**src/rtl/noise_note_sequencer.sv**
```systemverilog
// Step sequencer for the noise channel: plays a host-loaded 16-step pattern RAM
// at a tempo derived from a free-running note_clk divider.
module noise_note_sequencer #(
    parameter int TICK_DIV = 390625
) (
    input  logic        clk50mhz,
    input  logic        rst,
    input  logic        wr_en,
    input  logic [3:0]  wr_addr,
    input  logic [15:0] wr_data,
    input  logic        start,
    input  logic        stop,
    input  logic        loop_en,
    input  logic [3:0]  pattern_len,
    input  logic [2:0]  tempo,
    output logic        note_clk,
    output logic        note_rst,
    output logic [5:0]  note_in,
    output logic [2:0]  note_length,
    output logic [1:0]  env_atk,
    output logic [1:0]  env_dec,
    output logic [1:0]  fx_sel,
    output logic        busy,
    output logic [3:0]  step_idx,
    output logic        done
);
    localparam int DIV_W = (TICK_DIV > 2) ? $clog2(TICK_DIV) : 1;

    typedef enum logic [1:0] {IDLE, FETCH, TRIGGER, PLAY} state_t;

    state_t           state_reg;
    logic [DIV_W-1:0] div_cnt_reg;
    logic [2:0]       edge_cnt_reg;
    logic [15:0]      mem [16];
    logic [15:0]      rd_data_reg;
    logic             div_wrap;
    logic             clk_rise;

    assign div_wrap = (div_cnt_reg == DIV_W'(TICK_DIV - 1));
    // High in the cycle whose closing edge takes note_clk from 0 to 1.
    assign clk_rise = div_wrap && !note_clk;

    always_ff @(posedge clk50mhz or posedge rst) begin
        if (rst) begin
            div_cnt_reg <= '0;
            note_clk    <= 1'b0;
        end else if (div_wrap) begin
            div_cnt_reg <= '0;
            note_clk    <= ~note_clk;
        end else begin
            div_cnt_reg <= div_cnt_reg + DIV_W'(1);
        end
    end

    // Pattern RAM: kept free of reset so it maps onto block RAM.
    always_ff @(posedge clk50mhz) begin
        if (wr_en) begin
            mem[wr_addr] <= wr_data;
        end
    end

    always_ff @(posedge clk50mhz) begin
        if (state_reg == FETCH) begin
            rd_data_reg <= mem[step_idx];
        end
    end

    always_ff @(posedge clk50mhz or posedge rst) begin
        if (rst) begin
            state_reg    <= IDLE;
            edge_cnt_reg <= '0;
            step_idx     <= '0;
            busy         <= 1'b0;
            done         <= 1'b0;
            note_rst     <= 1'b0;
            note_in      <= '0;
            note_length  <= '0;
            env_atk      <= '0;
            env_dec      <= '0;
            fx_sel       <= '0;
        end else begin
            note_rst <= 1'b0;
            done     <= 1'b0;
            // stop beats start and any step-end decision; note outputs hold.
            if (stop) begin
                state_reg <= IDLE;
                busy      <= 1'b0;
            end else begin
                case (state_reg)
                    IDLE: begin
                        if (start) begin
                            state_reg <= FETCH;
                            step_idx  <= '0;
                            busy      <= 1'b1;
                        end
                    end
                    FETCH: begin
                        state_reg <= TRIGGER;
                    end
                    TRIGGER: begin
                        note_in      <= rd_data_reg[5:0];
                        note_length  <= rd_data_reg[8:6];
                        fx_sel       <= rd_data_reg[10:9];
                        env_atk      <= rd_data_reg[12:11];
                        env_dec      <= rd_data_reg[14:13];
                        note_rst     <= ~rd_data_reg[15];
                        edge_cnt_reg <= '0;
                        state_reg    <= PLAY;
                    end
                    PLAY: begin
                        if (clk_rise) begin
                            // >= keeps a mid-step tempo decrease from overrunning.
                            if (edge_cnt_reg >= tempo) begin
                                if (step_idx < pattern_len) begin
                                    step_idx  <= step_idx + 4'd1;
                                    state_reg <= FETCH;
                                end else if (loop_en) begin
                                    step_idx  <= '0;
                                    state_reg <= FETCH;
                                end else begin
                                    done      <= 1'b1;
                                    busy      <= 1'b0;
                                    state_reg <= IDLE;
                                end
                            end else begin
                                edge_cnt_reg <= edge_cnt_reg + 3'd1;
                            end
                        end
                    end
                    default: begin
                        state_reg <= IDLE;
                    end
                endcase
            end
        end
    end
endmodule

```
**config.mk**
```make
export PLATFORM = asap7
export DESIGN_NAME = noise_note_sequencer
export DESIGN_NICKNAME = d
export VERILOG_FILES = /design/src/rtl/noise_note_sequencer.sv
export SDC_FILE = /design/constraint.sdc
export NUM_CORES = 1
export LEC_CHECK = 0
export BUFFER_PORTS_ARGS = -buffer_cell BUFx4_ASAP7_75t_R
export CORE_UTILIZATION = 40
export CORNER = BC
export CTS_BUF_LIST = BUFx16f_ASAP7_75t_R
export DETAILED_ROUTE_END_ITERATION = 8
export GPL_ROUTABILITY_DRIVEN = 0
export SYNTH_ARGS = -nofsm -noshare
export SYNTH_HDL_FRONTEND = slang
export SYNTH_SLANG_ARGS = --single-unit
```
**constraint.sdc**
```tcl
# times in ps, capacitances in fF
create_clock -name clk50mhz -period 580 [get_ports clk50mhz]
set_input_delay 116 -clock clk50mhz [delete_from_list [all_inputs] [get_ports clk50mhz]]
set_output_delay 116 -clock clk50mhz [all_outputs]
set_load 5 [all_outputs]
```
======== Yosys cells after proc, flatten, opt, wreduce, memory -nomap -nowiden ========
Memories as Yosys holds them, arrays and structs flattened. A register that Yosys moved wholly into a read port is not among the register bits.
Cells that the tools add are included.
operators by class
  add/subtract/negate cells ............... 3
  order comparisons ....................... 2
  equal/unequal tests ..................... 14
  multiplexer cells ....................... 34
  bitwise logic cells ..................... 3
  reductions and logical operators ........ 11
operators with widths
  cell                                            count
  2-to-1 mux 4 bit                                5
  adder 19 x 1 -> 19 bit (second input constant)  1
  == test 19 bit (second input constant)          1
  2-to-1 mux 19 bit                               1
  2-to-1 mux 1 bit                                18
  != test 3 bit (second input constant)           6
  AND reduction 6 bit                             2
  2-to-1 mux 2 bit                                4
  != test 2 bit (second input constant)           4
  one-hot mux 2 bit (4 select lines)              1
  one-hot mux 4 bit (2 select lines)              1
  2-to-1 mux 3 bit                                2
  one-hot mux 3 bit (2 select lines)              1
  adder 4 x 1 -> 4 bit (second input constant)    1
  == test 2 bit (second input constant)           2
  < comparator 4 bit                              1
  AND reduction 4 bit                             1
  nonzero test 2 bit                              2
  adder 3 x 1 -> 3 bit (second input constant)    1
  >= comparator 3 bit                             1
  NOT 1 bit                                       3
  AND reduction 3 bit                             1
  nonzero test 3 bit                              1
  == test 2 x 1 -> 1 bit (second input constant)  1
  other kinds (5)                                 5
word-level totals
  register bits ........................... 47
  memory bits (writable) .................. 256
  bits of input ports ..................... 33
  output and inout port bits .............. 23
  logic and storage cells ................. 81
  memories kept ........................... 1
memories
  memory  words  bits a word  rd ports  clocked after Yosys merged registers in  write ports  line  RTL
  mem     16     16           1         1                                        1            34    logic [15:0] mem [16];

======== Longest topological paths before layout ========
Gate-level depths: netlist of run 1.
  word-level depth ........................ 6
  depth in mapped cells ................... 8
  mapped depth without buffers ............ 6

======== Least setup slack after synthesis of run 1 ========
OpenSTA, ideal clock, no wires.
  kind .................................... input port to flip-flop
  start ................................... input port wr_en
  end ..................................... memory mem[12][3]
  setup time .............................. 15.1 ps
  data arrival time ....................... 252.4 ps
  data required time ...................... 564.9 ps
  path slack .............................. 312.5 ps
  stages on the path ...................... 7
  path buffers ............................ 2
  cells stage by stage .................... BUFx2 > INVx1 > OR3x1 > OR3x1 > BUFx2 > NAND2x1 > OA21x2
on the way
  word-level cells in the longest chain between the ends .. 2
ends and longest elaborated chain
  what                                    line  RTL
  start, declared                         8     input logic wr_en,
  2-to-1 mux 1 bit                        57    if (wr_en) begin
  2-to-1 mux 1 bit (implied by the code)  58    mem[wr_addr] <= wr_data;
  end, declared                           34
No other way between the ends.

======== Worst setup path in the final report of run 1 ========
  start ................................... register step_idx[2]
  end ..................................... output port step_idx[2]
RTL lines
  what                    line  RTL
  start, declared         24    output logic [3:0] step_idx,
  start signal, assigned  115   step_idx <= step_idx + 4'd1;
No word-level cell between the ends.

==> run metrics, run 1 <==
commonest cells in the netlist AO21x1 (276), DFFHQNx1 (272), NOR2x1 (203), BUFx2 (120), NAND2x1 (106); die area 611.3 µm²; clk root buf BUFx16f; final setup fails 0; worst vdd ir 4.075 mV; Netlist cell types 41; Hold-fix buffers, CTS 0; Pwr Total 2.460 mW; layout cell share with drive strength beyond 1 about a fifth; ys async rst share 14.73%; Power Density 11290 mW/mm²; CP Data Arrival Time 312 ps; Hold Crit Class reg -> reg; vias per cell roughly 8.0; routed wl M4 307 µm; drt drc 0; max FFs per register 256; fmax 2338 MHz; Mapped Area 206.6 µm²; startpoint types flop; worst-margin pin slew 269.1 ps; M3 WL 2016 µm; Core Area 508.3 µm²; antenna viol nets, final 0; row count 83; Nets between 1500 and 2000; CP endpoint kind primary output; worst path required time 464 ps; delay-heaviest family, CP buffers and inverters; P&R area growth vs syn 5.456%; Final Instance Area approximately 220 µm²; reg2reg path depth 6; Worst path slowest cell INVx1; Hold Vio Cnt, Final 0; max layer used M5; CTS tree done; CP max FO 40; synth warn 1; initial core utilization 40.64%; RSZ-0062 raised after global routing no; cell taking the most area after synthesis DFFHQNx1; I/O pin count 56; Final Worst Setup Slack 152.3 ps; CP bufs+invs 3; R2R Setup Slk 219 ps; clk sink count between 300 and 400; GR Util All Layers 8.505%; aggregate routed wire length 4427 µm; top-count cell post-synth AO21x1; first-pass GRT wire length 6610 µm; Initial DRT Pass Iterations 4; Place WS 212.5 ps; slew margin rel. 15.91%; CTS H-Tree Depth 1; Leakage 125.7 nW; vias in the first global route 11570; post-synthesis area per instance 0.1387 µm²; Seq cells post-synth around 320; DP HPWL 2585 µm; top cells by area, synth DFFHQNx1 (38%), AO21x1 (12%), DFFASRHQNx1 (8.6%); Pins Over Slew Limit 0; cts bufs inserted 18; post-cts sizing count 0; vias 13450; crit path cell chain BUFx3, INVx1, BUFx4; DP Cell Count between 1500 and 2000; slowest cell delay on critical path roughly 100 ps; register area share after synthesis 47.02%; Layout Cells excl Fill 1675; final hold slack 39.20 ps; worst setup path class reg -> out; wl on M2 2022 µm; WL/cell 2.643 µm; Layout Utilization ~43%; Max Root-Sink Buffers 3; Placed Instance Area 211.1 µm²; Critical Path Stages 3; n_diodes 0; Final period util 73.74%; Post-CTS Setup Repair Bufs 0; clock skew 6.337 ps; Hold Path Stages 1; Mapped Cells 1489; Yosys top cell area share 38.40%; Max Cap Violations 0; Clock Pin Slew Worst Setup and Hold Paths 14 ps; setup TNS 0 ps; worst-skew pair later-pin latency 57 ps; Die Wd 24.72 µm; Die Y between 20 and 25 µm; largest net degree at the start of global routing 48; ys flop type DFFHQNx1; Port Buffers 55; outcome complete, no violations; total global routing overflow 0; Tmin final roughly 430 ps; First DRT Iteration DRCs 246
==> power breakdown <==
| group | switching (mW) | total (mW) | internal, mW |
|---|---|---|---|
| clock | 0.297 | 0.603 | 0.306 |
| sequential | 0.158 | 1.29 | 1.13 |
| combinational | 0.227 | 0.564 | 0.337 |
==> placed cells by master (no fill, tap or decap), types with 3 or more instances in the layout <==
cell,n
INVx3,5
XOR2x2,8
NAND2x1,106
BUFx16f,19
NAND3x1,5
OAI21x1,15
OR5x1,4
DFFASRHQNx1,47
OR2x2,8
AND5x1,5
AO221x1,63
OR2x4,3
TIEHIx1,47
INVx1,69
AND2x2,51
AO21x1,276
OR3x1,19
BUFx3,10
INVx2,3
OA211x2,28
OA21x2,71
AND4x1,5
BUFx4,55
AND3x1,38
OR4x1,3
AOI21x1,37
DFFHQNx1,272
NOR2x1,203
OA31x2,9
AO31x2,5
AO222x2,5
==> logic make-up (layout without fill, tap and decap cells) <==
group	after synthesis	after routing	share of synthesized area, %
AO/OA/AOI/OAI	514	514	26.58
AND/OR/NAND/NOR	457	457	19.86
flip-flops	319	319	47.02
buffers and inverters	187	161	5.675
XOR/XNOR	10	10	0.7764
adder cells (fa/ha/maj)	1	1	0.06352
other	1	47	0.02117
==> area by class of cell <==
class / instances / area, µm²
multi-input combinational: 982 / 97.67
clock buffer: 19 / 6.094
inverter: 66 / 2.887
clock inverter: 11 / 0.6707
sequential: 319 / 97.13
tap: 166 / 4.841
fill: 2382 / 290.4
timing repair buffer: 65 / 6.488
tie: 47 / 2.056
==> layer usage <==
metal  up-vias  global-route usage (%)
M1        5081                       -
M2        7687                   22.50
M3         628                   16.35
M4          50                   1.520
M5           0                   1.158
M6           0                       0
M7           -                       0
==> final timing paths <==
check / end / from
worst min-delay path: note_length[1] / note_length[1]
worst min register to register: note_length[1] / note_length[1]
worst max register to register: rd_data_reg[15] / step_idx[0]
min in group asynchronous: div_cnt_reg[12] / rst
max in group asynchronous: env_dec[1] / rst
worst max-delay path: step_idx[2] / step_idx[2]
No activity file was read; power rests on OpenSTA's default activity.
==> run 2: changes to the inputs <==
==> constraint.sdc (replaced) <==
# times in ps, capacitances in fF
create_clock -name clk50mhz -period 390 [get_ports clk50mhz]
set_input_delay 78 -clock clk50mhz [delete_from_list [all_inputs] [get_ports clk50mhz]]
set_output_delay 78 -clock clk50mhz [all_outputs]
set_load 5 [all_outputs]
==> run 2 against run 1 <==
Compared with the run above: global-route usage fell by 0.23 points; critical path type unchanged; routed wire length fell by 2.9%; highest routed layer unchanged; utilization rose by 0.45 points; hold slack improved by 0.089 ps; cell area rose by 1.0%; sequential power rose by 49%; worst setup slack got worse by 85 ps; power rose by 49%.
==> run metrics, run 2 (synthesis results as in run 1) <==
outcome complete, no violations; Flop pwr share 52.5%; max FFs per register 256; vias in the first global route 11630; vias per cell 7.822; worst path required time roughly 310 ps; Leakage 128.3 nW; Gate power share 23.0%; post-cts sizing count 0; antenna viol nets, final 0; layout cell share with drive strength beyond 1 20.30%; CP Data Arrival Time 245 ps; Final Instance Area roughly 220 µm²; drt drc 0; Hold Crit Class in -> reg; CP bufs+invs 3; filler instances 2365; Die Wd 24.72 µm; Pwr Total 3.663 mW; fmax slightly above 3000 MHz; Die Y 24.72 µm; Tmin final about 320 ps; worst vdd ir 6.899 mV; Power Density about 17000 mW/mm²; Switching Share approximately 28%; aggregate routed wire length 4297 µm; most frequent cells in the layout AO21x1 (276), DFFHQNx1 (272), NOR2x1 (203); GR Util All Layers 8.280%; Placed Instance Area 212.9 µm²; Internal Power between 2 and 3 mW; Hold Path Stages 3; total global routing overflow 0; Final period util 82.71%; worst r2r src step_idx[1]; Worst path slowest cell DFFASRHQNx1; Clock Pin Slew Worst Setup and Hold Paths approximately 14 ps; CTS tree done; clk root buf BUFx16f; Hold Vio Cnt, Final 0; Layout Utilization 43.31%; Initial DRT Pass Iterations 4; Max Cap Violations 0; WL/cell 2.538 µm; slew margin rel. 32.46%; n_diodes 0; setup TNS 0 ps; I/O pin count 56; final setup fails 0; Pins Over Slew Limit 0; worst setup path class reg -> out; cts bufs inserted 18; Core Area 508.3 µm²; largest net degree at the start of global routing 49; RSZ-0062 raised after global routing no; clock power share 24.5%; First DRT Iteration DRCs 276; slowest cell delay on critical path 86 ps; most common cell after layout, fill and taps aside AO21x1; clk sink count 319; P&R area growth vs syn 6.557%; die area 611.3 µm²; DP HPWL 2626 µm; clock skew 6.219 ps; DP Cell Count around 1700; CP max FO 48; worst hold path startpoint start; worst-skew pair later-pin latency 60 ps; CTS H-Tree Depth 1; startpoint types flop; R2R Setup Slk 90 ps; Nets 1549; reg2reg path depth 7; Max Root-Sink Buffers 3; initial core utilization 40.64%; worst reg2reg endpoint rd_data_reg[4]; worst-margin pin slew around 220 ps; Hold-fix buffers, CTS 0; Hold Path End state_reg[0]; row count 83; CP endpoint kind primary output; vias 13240; first-pass GRT wire length roughly 6500 µm; net switching power 1.036 mW; crit path cell chain INVx1, BUFx6f, BUFx4; delay-heaviest family, CP flip-flops; Layout Cells excl Fill 1693; Post-CTS Setup Repair Bufs 0; Port Buffers 55
-- run 2: changes by cell type in the layout (fill, tap and decap cells not counted), sizes merged --
cell | previous run | this run
CKINVDC | 0 | 2
BUF | 84 | 100
-- run 2: worst max path at each step --
stage | start | endpoint | slack [ps] | cells after the start
after floorplan | div_cnt_reg[0] | div_cnt_reg[16] | 153 | 6
after global placement | step_idx[1] | rd_data_reg[6] | 98 | 7
after detailed placement | step_idx[1] | rd_data_reg[6] | 98 | 7
after CTS | step_idx[1] | step_idx[1] | 62 | 3
after global routing | step_idx[1] | step_idx[1] | 58 | 3
final | step_idx[1] | step_idx[1] | 67 | 3
-- run 2: power groups by stage --
stage	combinational, mW	clock, mW	sequential [mW]
detailed placement	0.841	0	1.96
global route	0.885	0.937	1.94
CTS	0.845	0.908	1.92
finish	0.844	0.897	1.92
floorplan	0.737	0	1.92
global placement	0.836	0	1.96
-- run 2: final cells by class --
type,count,area (µm²),share of cell area (%)
flip-flops and latches,319,97.13,44.13
well taps,166,4.841,2.199
multi-input cells,982,97.67,44.37
clock buffers,18,5.774,2.623
inverters,66,2.887,1.312
repair buffers,82,8.325,3.782
clock inverters,13,1.429,0.6491
tie cells,47,2.056,0.9340
-- run 2: per-stage QoR --
stage                     worst slack (ps)  hold WS, ps
after detailed placement             98.04        39.65
after global routing                 58.15        36.10
after CTS                            62.50        33.63
final                                67.41        39.29
after floorplan                      152.6        33.99
after global placement               98.47        39.45
-- run 2: worst min-delay path, stage by stage --
cell	delay (ps)
BUFx4	16
OAI21x1	9
AOI21x1	6
-- run 2: routing by layer --
layer	up-vias	share of wire, %	wire length, µm	GRT usage (%)
M1	5116	-	-	-
M2	7520	46	1993	22.23
M3	550	45	1938	15.73
M4	56	6.5	280	1.079
M5	0	2.0	85	1.440
M6	0	0	0	0
M7	-	0	0	0
==> run 3: changes to the inputs <==
==> constraint.sdc (replaced) <==
# times in ps, capacitances in fF
create_clock -name clk50mhz -period 307 [get_ports clk50mhz]
set_input_delay 61.4 -clock clk50mhz [delete_from_list [all_inputs] [get_ports clk50mhz]]
set_output_delay 61.4 -clock clk50mhz [all_outputs]
set_load 5 [all_outputs]
==> run 3 against run 2 <==
Compared with the run above: power grew 28%; largest cell class unchanged; first-iteration DRC count up 4.3%; die area is the same; global-route usage grew 0.18 points; highest routed layer unchanged; critical endpoint unchanged; combinational power is 27% higher; utilization is 0.34 points higher.
==> run metrics, run 3 (synthesis results as in run 1) <==
P&R area growth vs syn 7.383%; row count 83; worst path required time 246 ps; Pins Over Slew Limit 0; most frequent cells in the layout AO21x1 (276), DFFHQNx1 (272), NOR2x1 (203); initial core utilization 40.64%; Hold Crit Class in -> reg; worst-skew pair later-pin latency 58 ps; clock skew about 8 ps; Leakage between 100 and 150 nW; vias per cell 7.852; DP HPWL 2801 µm; layout cell share with drive strength beyond 1 a little over a fifth; worst-margin pin slew 120.2 ps; antenna viol nets, final 0; Initial DRT Pass Iterations 4; Max Root-Sink Buffers 3; clk sink count 319; RSZ-0062 raised after global routing no; max FFs per register 256; Critical Path Sink step_idx[1]; Core Area just over 500 µm²; worst reg2reg endpoint div_cnt_reg[16]; WL/cell 2.565 µm; Port Buffers 55; final setup fails 0; CP Data Arrival Time 216 ps; clk root buf BUFx16f; reg2reg path depth 6; aggregate routed wire length ~4400 µm; setup TNS 0 ps; First DRT Iteration DRCs 288; Post-CTS Setup Repair Bufs 0; startpoint types flop; largest net degree at the start of global routing 61; CP endpoint kind primary output; Hold-fix buffers, CTS 0; I/O pin count 56; CP max FO 31; Die Y 24.72 µm; vias in the first global route 11740; Final period util ~90%; post-cts sizing count 0; Nets 1564; outcome complete, no violations; Die Wd 24.72 µm; worst r2r src div_cnt_reg[0]; Final Worst Setup Slack 29.72 ps; Tmin final 277.3 ps; vias approximately 13000; Clock Pin Slew Worst Setup and Hold Paths 14 ps; first-pass GRT wire length 6612 µm; cts bufs inserted 18; worst vdd ir between 8 and 9 mV; Power Density 21120 mW/mm²; GR Util All Layers 8.455%; Max Cap Violations 0; total global routing overflow 0; worst setup path class reg -> out; Hold Vio Cnt, Final 0; slew margin rel. 62.43%; die area 611.3 µm²; n_diodes 0; fmax 3607 MHz; CP startpoint step_idx[1]; most common cell after layout, fill and taps aside AO21x1; Pwr Total 4.686 mW; CTS tree done; CTS H-Tree Depth 1; R2R Setup Slk 59 ps; Place WS 61.88 ps; drt drc 0
[run 3: changes by cell type in the layout (fill, tap and decap cells not counted), sizes merged]
cell,delta
BUF,+17
CKINVDC,-1
INV,-1
[run 3: power by group]
group,internal [mW],switching [mW],leakage (nW),total [mW]
clock,0.608,0.566,6.93,1.17
sequential,2.14,0.298,45.8,2.44
combinational,0.636,0.437,78.0,1.07
total,3.39,1.30,131,4.69
[run 3: critical path, cell delays in order (launching register included)]
cell and delay, ps:
DFFASRHQNx1 53, INVx1 36, BUFx6f 32, BUFx4 29
[run 3: worst min path at each step]
stage	slack [ps]	endpoint	cells after the start	startpoint
after floorplan	34	note_rst	1	rd_data_reg[15]
after global placement	39	note_in[1]	1	note_in[1]
after detailed placement	40	note_in[3]	1	note_in[3]
after CTS	19	state_reg[0]	3	start
after global routing	19	state_reg[0]	3	start
final	21	state_reg[0]	3	start
[run 3: routing by layer]
metal / GRT usage (%) / routed length, µm / up-vias / share of wire [%]
M1: - / - / 5146 / -
M2: 22.18 / 1973 / 7619 / 45
M3: 15.88 / 1953 / 582 / 45
M4: 1.810 / 340 / 64 / 7.8
M5: 1.559 / 114 / 0 / 2.6
M6: 0 / 0 / 0 / 0
M7: 0 / 0 / - / 0
[run 3: cell type report]
class                           instances  area (µm²)
Tie cell                               47       2.056
Clock inverter                         11      0.8894
Sequential cell                       319       97.13
Clock buffer                           20       6.415
Inverter                               66       2.887
Multi-Input combinational cell        982       97.67
Tap cell                              166       4.841
Timing Repair Buffer                   97       9.929
Fill cell                            2442       286.4
[run 3: through the flow]
| step | cell area [µm²] | hold WS, ps | utilization (%) | std cells |
|---|---|---|---|---|
| 6_report | 221.8 | 21.43 | 43.64 | 1708 |
| 3_5_place_dp | 214.5 | 39.54 | 42.21 | 1677 |
| 3_3_place_gp | 214.5 | 39.34 | 42.21 | 1677 |
| 4_1_cts | 221.8 | 19.14 | 43.64 | 1708 |
| 2_1_floorplan | 208.6 | 33.99 | - | 1535 |
| 5_1_grt | 221.8 | 19.11 | 43.64 | 1708 |
